===== src/rtl/encrypt_config.sv =====
// Default key bytes and bit permutation shared by the encrypt and decrypt paths.
package encrypt_config;

  localparam logic [7:0] XOR_KEY1 = 8'hC3;
  localparam logic [7:0] XOR_KEY2 = 8'h96;
  localparam logic [7:0] XOR_KEY3 = 8'hE7;

  localparam logic [2:0] PERM_0 = 3'd3;
  localparam logic [2:0] PERM_1 = 3'd6;
  localparam logic [2:0] PERM_2 = 3'd1;
  localparam logic [2:0] PERM_3 = 3'd5;
  localparam logic [2:0] PERM_4 = 3'd7;
  localparam logic [2:0] PERM_5 = 3'd0;
  localparam logic [2:0] PERM_6 = 3'd4;
  localparam logic [2:0] PERM_7 = 3'd2;

endpackage


===== src/rtl/encrypt_stream_unit.sv =====
// Two-stage streaming byte encryptor: permute, then XOR with a rotating key byte.
// Valid/ready on both sides, runtime key load, programmable rotation rate, delivery counter.
module encrypt_stream_unit
  import encrypt_config::*;
(
  input  logic        clk,
  input  logic        rst,
  input  logic [7:0]  din,
  input  logic        din_valid,
  output logic        din_ready,
  input  logic [7:0]  k1,
  input  logic [7:0]  k2,
  input  logic [7:0]  k3,
  input  logic        key_load,
  input  logic [2:0]  rot_freq,
  output logic [7:0]  dout,
  output logic        v,
  input  logic        dout_ready,
  output logic [15:0] bytes_out
);

  // Input bit i lands at output position PERM_i, the inverse of the decryptor's gather.
  function automatic logic [7:0] permute(input logic [7:0] b);
    logic [7:0] p;
    p = '0;
    p[PERM_0] = b[0];
    p[PERM_1] = b[1];
    p[PERM_2] = b[2];
    p[PERM_3] = b[3];
    p[PERM_4] = b[4];
    p[PERM_5] = b[5];
    p[PERM_6] = b[6];
    p[PERM_7] = b[7];
    return p;
  endfunction

  logic [23:0] curr_key;
  logic [2:0]  rcnt;
  logic [7:0]  data_p1;
  logic [7:0]  key_p1;
  logic        vld_p1;
  logic        accept;
  logic        s2_adv;

  assign s2_adv    = vld_p1 && (!v || dout_ready);
  assign din_ready = !rst && !key_load && (!vld_p1 || s2_adv);
  assign accept    = din_valid && din_ready;

  always_ff @(posedge clk or posedge rst) begin
    if (rst) begin
      curr_key  <= {XOR_KEY2, XOR_KEY3, XOR_KEY1};
      rcnt      <= 3'd0;
      vld_p1    <= 1'b0;
      v         <= 1'b0;
      dout      <= 8'h00;
      bytes_out <= 16'd0;
    end else begin
      // key_load and accept are mutually exclusive because din_ready drops during a load
      if (key_load) begin
        curr_key <= {k2, k3, k1};
        rcnt     <= 3'd0;
      end else if (accept) begin
        if (rcnt == rot_freq) begin
          curr_key <= {curr_key[15:0], curr_key[23:16]};
          rcnt     <= 3'd0;
        end else begin
          rcnt <= rcnt + 3'd1;
        end
      end

      // stage 1 -> stage 2 boundary
      if (accept)      vld_p1 <= 1'b1;
      else if (s2_adv) vld_p1 <= 1'b0;

      if (s2_adv) begin
        dout <= permute(data_p1) ^ key_p1;
        v    <= 1'b1;
      end else if (dout_ready) begin
        v <= 1'b0;
      end

      if (key_load)              bytes_out <= 16'd0;
      else if (v && dout_ready)  bytes_out <= bytes_out + 16'd1;
    end
  end

  // stage 0 -> stage 1 boundary
  always_ff @(posedge clk) begin
    if (accept) begin
      data_p1 <= din;
      key_p1  <= curr_key[15:8];
    end
  end

endmodule


===== config.mk =====
export PLATFORM = asap7
export DESIGN_NAME = encrypt_stream_unit
export DESIGN_NICKNAME = d
export VERILOG_FILES = /design/src/rtl/encrypt_config.sv /design/src/rtl/encrypt_stream_unit.sv
export SDC_FILE = /design/constraint.sdc
export NUM_CORES = 1
export LEC_CHECK = 0
export ABC_AREA = 1
export BUFFER_PORTS_ARGS = -buffer_cell BUFx2_ASAP7_75t_R
export CAP_MARGIN = 25
export CORE_AREA = 1 1 16.4 16.6
export CORNER = BC
export CTS_CLUSTER_DIAMETER = 15
export DETAILED_ROUTE_END_ITERATION = 7
export DIE_AREA = 0 0 17.4 17.6
export GPL_TIMING_DRIVEN = 1
export PLACE_DENSITY_LB_ADDON = 0.3
export SYNTH_ARGS = -nofsm -noshare
export SYNTH_HDL_FRONTEND = slang
export SYNTH_SLANG_ARGS = --single-unit

===== constraint.sdc =====
# times in ps, capacitances in fF
create_clock -name clk -period 220 [get_ports clk]
set_input_delay 44 -clock clk [delete_from_list [all_inputs] [get_ports clk]]
set_output_delay 44 -clock clk [all_outputs]
set_load 0.5 [all_outputs]

==> impl_metrics.ini, run 1 <==
[outcome]
status = finished, final reports clean

[logic_synthesis]
yosys_most_used_dff = DFFASRHQNx1
synth_top_area_share_pct = 34.6
share_of_the_synthesized_area_in_compound_gates_ao_oa_aoi_oai_pct = 17.4
yosys.cell_count.top_type = AO21x1
async_reset_ff_share_pct = 76.8
fraction_of_the_mapped_netlist_area_in_simple_logic_gates_pct = 29.6
post_synthesis_share_of_cell_area_spent_on_full_adders_half_adders_and_majority_gates_pct = 0
syn_avg_cell_area_um2 = 0.141
synth.top_cells.by_count = AO21x1 (71), NOR2x1 (61), DFFASRHQNx1 (53)
synth_area_leader_cell = DFFASRHQNx1
synthesis.area_um2 = 58.0
post_synthesis_sequential_element_count = 69
synth.yosys.seq_area_share_pct = 42.7
fraction_of_synthesized_cell_area_in_xor_and_xnor_cells_pct = 3.62
synth.yosys.warnings = 1
postSynthCellCount = 412
synth_comb_area_leader = simple AND/OR/NAND/NOR gates
ys_top_cells_by_area = DFFASRHQNx1 (35%), AO21x1 (11%), NOR2x1 (9.2%)
synth_cell_types = 27

[final_layout]
ant_cells = 0
num-nets-final = 574
areaGrowthSynthToFinish_pct = 21.0
fill_cells = 1115
drive_above_1_share_pct = 26.3

[drt]
wirelength_um = 1140
detail-route-antenna-nets = 0
via_per_inst = 5.76
drc = 0
routedWlPerCell_um = 1.75
num_vias = 3762
detailedRoute.firstIterationViolations = 74
detail_route.first_pass.iterations = 4

[pwr]
power_density_nw_per_um2 = 21100
total_power_mw = 1.48
worst_ir_drop_on_vdd_uv = 4940
power_leakage_nw = 33.2

[floorplan]
die_height_um = 17.6
initial_utilization_pct = 24.6
fp-row-count = 57
io_pins = 66
dieArea_um2 = 306
design.core.area_um2 = 236
die_w_um = 17.4

[timing]
timing.final.setup_violations = 0
timing.final.hold_violations = 0
timing.clock.skew_ps = 2.71
final_min_period_over_clock_period_pct = 92.5
grt_setup_unrepaired = false
post-route-min-period_ps = 204
setup_tns_ps = 0
slew_headroom_pct = 72.3
worst_slew_pin_slew_ps = 88.6
timing.fmax_mhz = 4910
timing.final.max_slew_violations = 0

[placed_design]
gp_congestion = 0.526
dp.final_hpwl_um = 852
buffer_ports.inserted = 65

[global_routing]
first_pass_grt_wire_length_um = 1820
grt_max_degree = 50
grt_pass1_vias = 3550
gr-total-overflow = 0
grt_use_total_pct = 4.73

[worst_setup_path]
timing.critical_path.fanout_max = 7
timing.critical_path.to_type = output port
critical_path.startpoint_type = flip-flop
cp.arrival_ps = 160
crit_type = reg -> out
cp.required_ps = 176

[cts]
cts_num_sinks = 69
tritoncts_clock_tree = built
clk_root_buffer_cell = BUFx4
inserted_clock_buffers = 9
clk_path_buf_depth = 2
cts_max_level = 3
clock_latency_ps = 48
post_cts_hold_fix_bufs = 0
clk_pin_slew_worst_paths_ps = 19
resized_cells_post_cts = 0

[flow_run]
maxCapViolCount = 0

[min_path]
hold_path_class = in -> async
[routing by layer]
| layer | global-route usage [%] | wire length [um] | vias up |
|---|---|---|---|
| M1 | - | - | 1515 |
| M2 | 11.5 | 528 | 2060 |
| M3 | 8.37 | 507 | 139 |
| M4 | 1.48 | 63 | 48 |
| M5 | 1.95 | 44 | 0 |
| M6 | 0 | 0 | 0 |
| M7 | 0 | 0 | - |
[power breakdown]
part | total, mW | internal, mW | switching [mW]
combinational | 0.467 | 0.244 | 0.223
clock | 0.381 | 0.181 | 0.201
sequential | 0.629 | 0.538 | 0.0907
total | 1.48 | 0.963 | 0.514
[repair_timing]
action,4_1_cts,5_1_grt
setup buffers,1,4
pin swaps,0,1
setup endpoints to repair,1,1
[metrics by stage]
step / instances / cell area [um^2] / worst slack [ps] / hold WS (ps) / utilization [%]
4_1_cts: 649 / 69.8 / 4.36 / 4.79 / 29.6
3_5_place_dp: 633 / 67.7 / 26.1 / 42.8 / 28.7
3_3_place_gp: 633 / 67.7 / 27.5 / 42.7 / 28.7
5_1_grt: 653 / 70.2 / 7.94 / 2.49 / 29.7
2_1_floorplan: 464 / 60.3 / 20.2 / 41.0 / -
6_report: 653 / 70.2 / 16.5 / 5.82 / 29.7
[worst max-delay path: stages (launching register included)]
cell	delay [ps]
DFFASRHQNx1	45
INVx1	18
NAND2x2	9
NAND2x2	15
INVx1	9
BUFx2	14
[cells in the final DEF, fill, tap and decap left out, drive strengths merged]
master and instances:
BUF 93, AO21 73, NOR2 66, DFFASRHQN 53, TIEHI 53, NAND2 49
INV 42, NAND3 28, DFFHQN 16, AOI21 12, OAI21 11, OA21 10
XNOR2 9, AND3 7, NOR3 6, XOR2 4, AND2 4, OR2 2
CKINVDC 1
[path summary, 6_finish.rpt]
path	slack, ps	startpoint	end	cells after the start
setup / recovery	16	vld_p1$_DFFE_PP0P_	din_ready	5
hold / removal	6	rst	curr_key[12]$_DFFE_PP0P_	2
setup reg to reg	20	vld_p1$_DFFE_PP0P_	curr_key[5]$_DFFE_PP0P_	8
hold reg to reg	43	bytes_out[1]$_DFFE_PP0P_	bytes_out[1]$_DFFE_PP0P_	1
max in group asynchronous	145	rst	curr_key[6]$_DFFE_PP1P_	3
min in group clk	7	din[1]	data_p1[1]$_DFFE_PP_	2
[logic make-up after synthesis]
kind of cell    count (synthesis)
flops                          69
simple gates                  162
buf+inv                        61
xor+xnor                       13
compound gates                106
other cells                     1
[area by class of cell]
cell class | count | area, um^2 | area share (%)
Timing Repair Buffer | 82 | 6.52 | 9.29
Sequential cell | 69 | 24.8 | 35.3
Multi-Input combinational cell | 281 | 29.4 | 41.9
Tie cell | 53 | 2.32 | 3.30
Clock inverter | 5 | 0.685 | 0.977
Tap cell | 114 | 3.32 | 4.74
Inverter | 38 | 1.75 | 2.49
Clock buffer | 11 | 1.43 | 2.04
[sequential cells by signal, indices dropped and copies added, names as in the netlist]
register,cells
curr_key,24
bytes_out,16
data_p1,8
dout,8
key_p1,8
rcnt,3
v,1
vld_p1,1
Note: power is estimated with default switching activity, not from simulation.
==> run 2: changes to the inputs <==
Settings changed: CORE_AREA 1 1 16.4 16.6 to 1.2 1.2 12.1 23.1, DIE_AREA 0 0 17.4 17.6 to 0 0 13.3 24.3.
==> run 2 against run 1 <==
  * First-iteration DRC count increased by 38%
  * Highest routed layer unchanged
  * Non-clock buffer count decreased by 3
  * Via count increased by 1.7%
  * Cell count increased by 6.6%
  * Global-route usage about the same
  * Maximum frequency decreased by 0.68%
  * Critical endpoint unchanged
  * Hold slack improved by 6.3 ps
  * Largest cell class unchanged
  * Sequential power about the same
  * Cell area increased by 2.8%
  * Worst setup slack got worse by 1.4 ps
==> impl_metrics.ini, run 2 (synthesis results as in run 1) <==
[outcome]
status = finished, final reports clean

[final_layout]
areaGrowthSynthToFinish_pct = 24.4
drive_above_1_share_pct = 25.9
ant_cells = 0
largest-register = curr_key
layout_commonest_cell = AO21x1
num-nets-final = 571
finished_cell_area_um2 = 72.2
largestRegisters = curr_key: 24 flops, bytes_out: 16 flops
final_cell_mix = AO21x1 (71), BUFx2 (65), NOR2x1 (61), DFFASRHQNx1 (53), TIEHIx1 (53)
number_of_flip_flops_in_the_largest_register = 24

[timing]
grt_setup_unrepaired = false
timing.clock.skew_ps = 3.24
worst_slew_pin_slew_ps = 92.1
timing.final.setup_violations = 0
fin_hold_ws_ps = 12.1
setup_tns_ps = 0
timing.final.max_slew_violations = 0
timing.fmax_mhz = 4880
timing.final.hold_violations = 0
post-route-min-period_ps = 205
final_min_period_over_clock_period_pct = 93.1
slew_headroom_pct = 71.2

[floorplan]
design.core.area_um2 = 234
dieArea_um2 = 323
initial_utilization_pct = 24.7
io_pins = 66
fp-row-count = 80
die_w_um = 13.3
die_height_um = 24.3

[min_path]
hold_path_class = in -> async

[cts]
cts_max_level = 3
clk_path_buf_depth = 2
tritoncts_clock_tree = built
clock_latency_ps = 43
clk_root_buffer_cell = BUFx8
cts_num_sinks = 69
inserted_clock_buffers = 9
clk_pin_slew_worst_paths_ps = 13
post_cts_hold_fix_bufs = 0

[global_routing]
grt_pass1_vias = 3764
grt_max_degree = 49
first_pass_grt_wire_length_um = 1940
gr-total-overflow = 0
grt_use_total_pct = 4.76

[placed_design]
dp.final_hpwl_um = 949
buffer_ports.inserted = 65
instance_area_after_placement_um2 = 69.1
gp_congestion = 0.533

[drt]
wirelength_um = 1220
m3_routed_wirelength_um = 642
detail_route.first_pass.iterations = 4
m2_length_um = 436
detail-route-antenna-nets = 0
num_vias = 3827
via_per_inst = 5.50
route.m4.wl_um = 81
routed.top_layer = M5
detailedRoute.firstIterationViolations = 102
routedWlPerCell_um = 1.75
drc = 0

[worst_setup_path]
timing.critical_path.fanout_max = 11
timing.critical_path.to_type = output port
cp.arrival_ps = 161
worst_r2r_startpoint = v$_DFFE_PP0P_
critical_path.startpoint_type = flip-flop
cp-startpoint = v$_DFFE_PP0P_
cp.required_ps = 176
crit_type = reg -> out

[pwr]
power_density_nw_per_um2 = 21400
total_power_mw = 1.55
worst_ir_drop_on_vdd_uv = 7280
power_leakage_nw = 33.3

[flow_run]
maxCapViolCount = 0
run 2: cell count changes in the layout (fill, tap and decap cells not counted), moves of 2 or more:
cell          delta
BUFx3            -3
INVx3            -2
CKINVDCx6p67     +3
BUFx8            +9
BUFx4            -9
run 2: per-layer routing:
| layer | track usage [%] | vias up |
|---|---|---|
| M1 | - | 1508 |
| M2 | 9.26 | 2137 |
| M3 | 10.0 | 132 |
| M4 | 1.78 | 50 |
| M5 | 2.11 | 0 |
| M6 | 0 | 0 |
| M7 | 0 | - |
run 2: area by class of cell:
type                       count  area [um^2]
inverter                      38         1.75
clock buffer                   9         1.57
timing repair buffer          79         6.25
tap                          160         4.67
tie                           53         2.32
multi-input combinational    281         29.4
clock inverter                 7         1.46
sequential                    69         24.8
fill                        1118          162
run 2: path summary, 6_finish.rpt:
kind	to	slack, ps	cells after the start
max in group asynchronous	curr_key[10]$_DFFE_PP1P_	143	3
hold reg to reg	bytes_out[1]$_DFFE_PP0P_	43	1
hold / removal	rcnt[2]$_DFFE_PP0P_	12	2
setup / recovery	din_ready	15	5
min in group clk	data_p1[0]$_DFFE_PP_	15	2
setup reg to reg	curr_key[15]$_DFFE_PP1P_	29	7
run 2: repair_timing:
action / in CTS / in global routing
gates cloned: 0 / 0
setup endpoints to repair: 1 / 1
gates resized for setup: 0 / 0
hold endpoints to repair: 0 / 0
setup buffers: 1 / 0
run 2: where the power goes:
group / switching (mW) / internal, mW / total, mW
sequential: 0.0890 / 0.541 / 0.630
combinational: 0.225 / 0.244 / 0.469
clock: 0.231 / 0.215 / 0.446
run 2: critical path: stages (launching register included):
cell	delay [ps]
DFFASRHQNx1	49
NOR2x2	15
NAND2x2	11
NAND2x2	16
INVx1	11
BUFx2	14
run 2: per-stage QoR:
step | instances | setup WS [ps] | utilization, %
3_5_place_dp | 680 | 33.0 | 29.5
4_1_cts | 697 | 4.30 | 30.8
5_1_grt | 696 | 5.10 | 30.8
2_1_floorplan | 464 | 20.2 | -
3_3_place_gp | 680 | 34.8 | 29.5
6_report | 696 | 15.1 | 30.8
==> run 3: changes to the inputs <==
Settings changed: CORE_AREA 1.2 1.2 12.1 23.1 to 1.2 1.2 8.8 16.5, DIE_AREA 0 0 13.3 24.3 to 0 0 10 17.7.
Clock period 220 ps to 180 ps, I/O delays scaled along.
==> run 3 against run 2 <==
  * The run now ends with negative setup slack unresolved
  * Utilization rose by 36 points
  * Cell area rose by 4.3%
  * Die area shrank 45%
  * Clock skew up 0.68 ps
==> impl_metrics.ini, run 3 (synthesis results as in run 1) <==
[placed_design]
gp_congestion = 0.544
numPlacedInstances = 647
buffer_ports.inserted = 65
dp_worst_setup_slack_ps = 0.739
dp.final_hpwl_um = 766

[cts]
clk_path_buf_depth = 2
clk_root_buffer_cell = BUFx4
cts_max_level = 3
clk_pin_slew_worst_paths_ps = 20
tritoncts_clock_tree = built
inserted_clock_buffers = 9
clock_latency_ps = 48
cts_num_sinks = 69

[pwr]
power_density_nw_per_um2 = 25000
worst_ir_drop_on_vdd_uv = 8540
power_leakage_nw = 38.5

[timing]
worst_slack_ps = -15.1
worst_slew_pin_slew_ps = 59.4
timing.clock.skew_ps = 3.92
timing.fmax_mhz = 5130
setup_tns_ps = -284
timing.final.max_slew_violations = 0
timing.final.setup_violations = 30
post-route-min-period_ps = 195
grt_setup_unrepaired = true
timing.final.hold_violations = 0
final_min_period_over_clock_period_pct = 108
slew_headroom_pct = 81.4

[floorplan]
initial_utilization_pct = 51.1
die_w_um = 10
dieArea_um2 = 177
design.core.area_um2 = 113
fp-row-count = 56
io_pins = 66
die_height_um = 17.7

[final_layout]
layout_commonest_cell = BUFx2
largestRegisters = curr_key: 24 flops, bytes_out: 16 flops
final_cell_count_no_fill = 689
final_cell_mix = BUFx2 (74), AO21x1 (71), NOR2x1 (59), DFFASRHQNx1 (53), TIEHIx1 (53)
fill_cells = 639
num-nets-final = 612
areaGrowthSynthToFinish_pct = 29.8
largest-register = curr_key
number_of_flip_flops_in_the_largest_register = 24
ant_cells = 0
drive_above_1_share_pct = 33.4

[drt]
drc = 0
detailedRoute.firstIterationViolations = 69
route.m4.wl_um = 80
m3_routed_wirelength_um = 533
m2_length_um = 393
detail_route.first_pass.iterations = 4
num_vias = 3939
detail-route-antenna-nets = 0
routedWlPerCell_um = 1.52
via_per_inst = 5.72
wirelength_um = 1050

[global_routing]
grt_max_degree = 27
gr-total-overflow = 0
grt_pass1_vias = 3717
grt_use_total_pct = 7.26
first_pass_grt_wire_length_um = 1680

[worst_setup_path]
timing.critical_path.to_type = output port
crit_type = reg -> out
critical_path.startpoint_type = flip-flop
cp.arrival_ps = 159
timing.critical_path.fanout_max = 2
cp.required_ps = 144

[min_path]
hold_path_class = in -> async

[outcome]
status = finished with violations
violations = negative setup slack

[flow_run]
maxCapViolCount = 0
run 3: layout make-up:
cell class,count,area [um^2],share of cell area (%)
Clock buffer,10,1.36,1.80
Inverter,38,1.85,2.46
Sequential cell,69,24.8,32.9
Tap cell,112,3.27,4.34
Clock inverter,6,0.642,0.852
Multi-Input combinational cell,281,30.5,40.6
Tie cell,53,2.32,3.08
Timing Repair Buffer,120,10.5,14.0
run 3: path summary, 6_finish.rpt:
path | cells after the start | from | end | slack, ps
max in group asynchronous | 4 | rst | curr_key[18]$_DFFE_PP1P_ | 109
min in group clk | 3 | dout_ready | vld_p1$_DFFE_PP0P_ | 10
max | 6 | v$_DFFE_PP0P_ | din_ready | -15
min | 3 | rst | dout[4]$_DFFE_PP0P_ | 8
min reg2reg | 1 | curr_key[12]$_DFFE_PP0P_ | key_p1[4]$_DFFE_PP_ | 42
max reg2reg | 9 | v$_DFFE_PP0P_ | curr_key[8]$_DFFE_PP1P_ | -11
run 3: metal layers:
metal  vias up  part of all wire, %  track usage, %
M1        1582                    -               -
M2        2129                   37            16.3
M3         189                   51            14.1
M4          39                  7.6            2.38
M5           0                  4.0            2.90
M6           0                    0               0
M7           -                    0               0
run 3: worst max-delay path, stage by stage (launching register included):
cell,delay (ps)
DFFASRHQNx1,50
NOR2x2,15
NAND2x2,11
NAND2x2,8
BUFx6f,13
INVx2,4
BUFx3,11
run 3: repair_timing:
action | in CTS | in global routing
hold endpoints to repair | 14 | 2
gates resized for setup | 16 | 19
pin swaps | 16 | 18
setup buffers | 4 | 9
setup endpoints to repair | 10 | 50
hold buffers | 7 | 2
cloned | 1 | 3
run 3: per-stage QoR:
stage	utilization [%]	total power, mW	hold WS, ps	instance area, um^2
3_5_place_dp	61.0	1.38	44.3	69.3
4_1_cts	64.0	1.86	0.364	72.6
6_report	66.3	1.88	8.50	75.3
3_3_place_gp	61.0	1.37	43.0	69.3
2_1_floorplan	-	1.27	39.6	60.3
5_1_grt	66.3	1.95	7.78	75.3
run 3: where the power goes:
| part | internal (mW) | switching (mW) | total, mW |
|---|---|---|---|
| Clock | 0.222 | 0.250 | 0.472 |
| Combinational | 0.344 | 0.307 | 0.651 |
| Sequential | 0.658 | 0.102 | 0.760 |
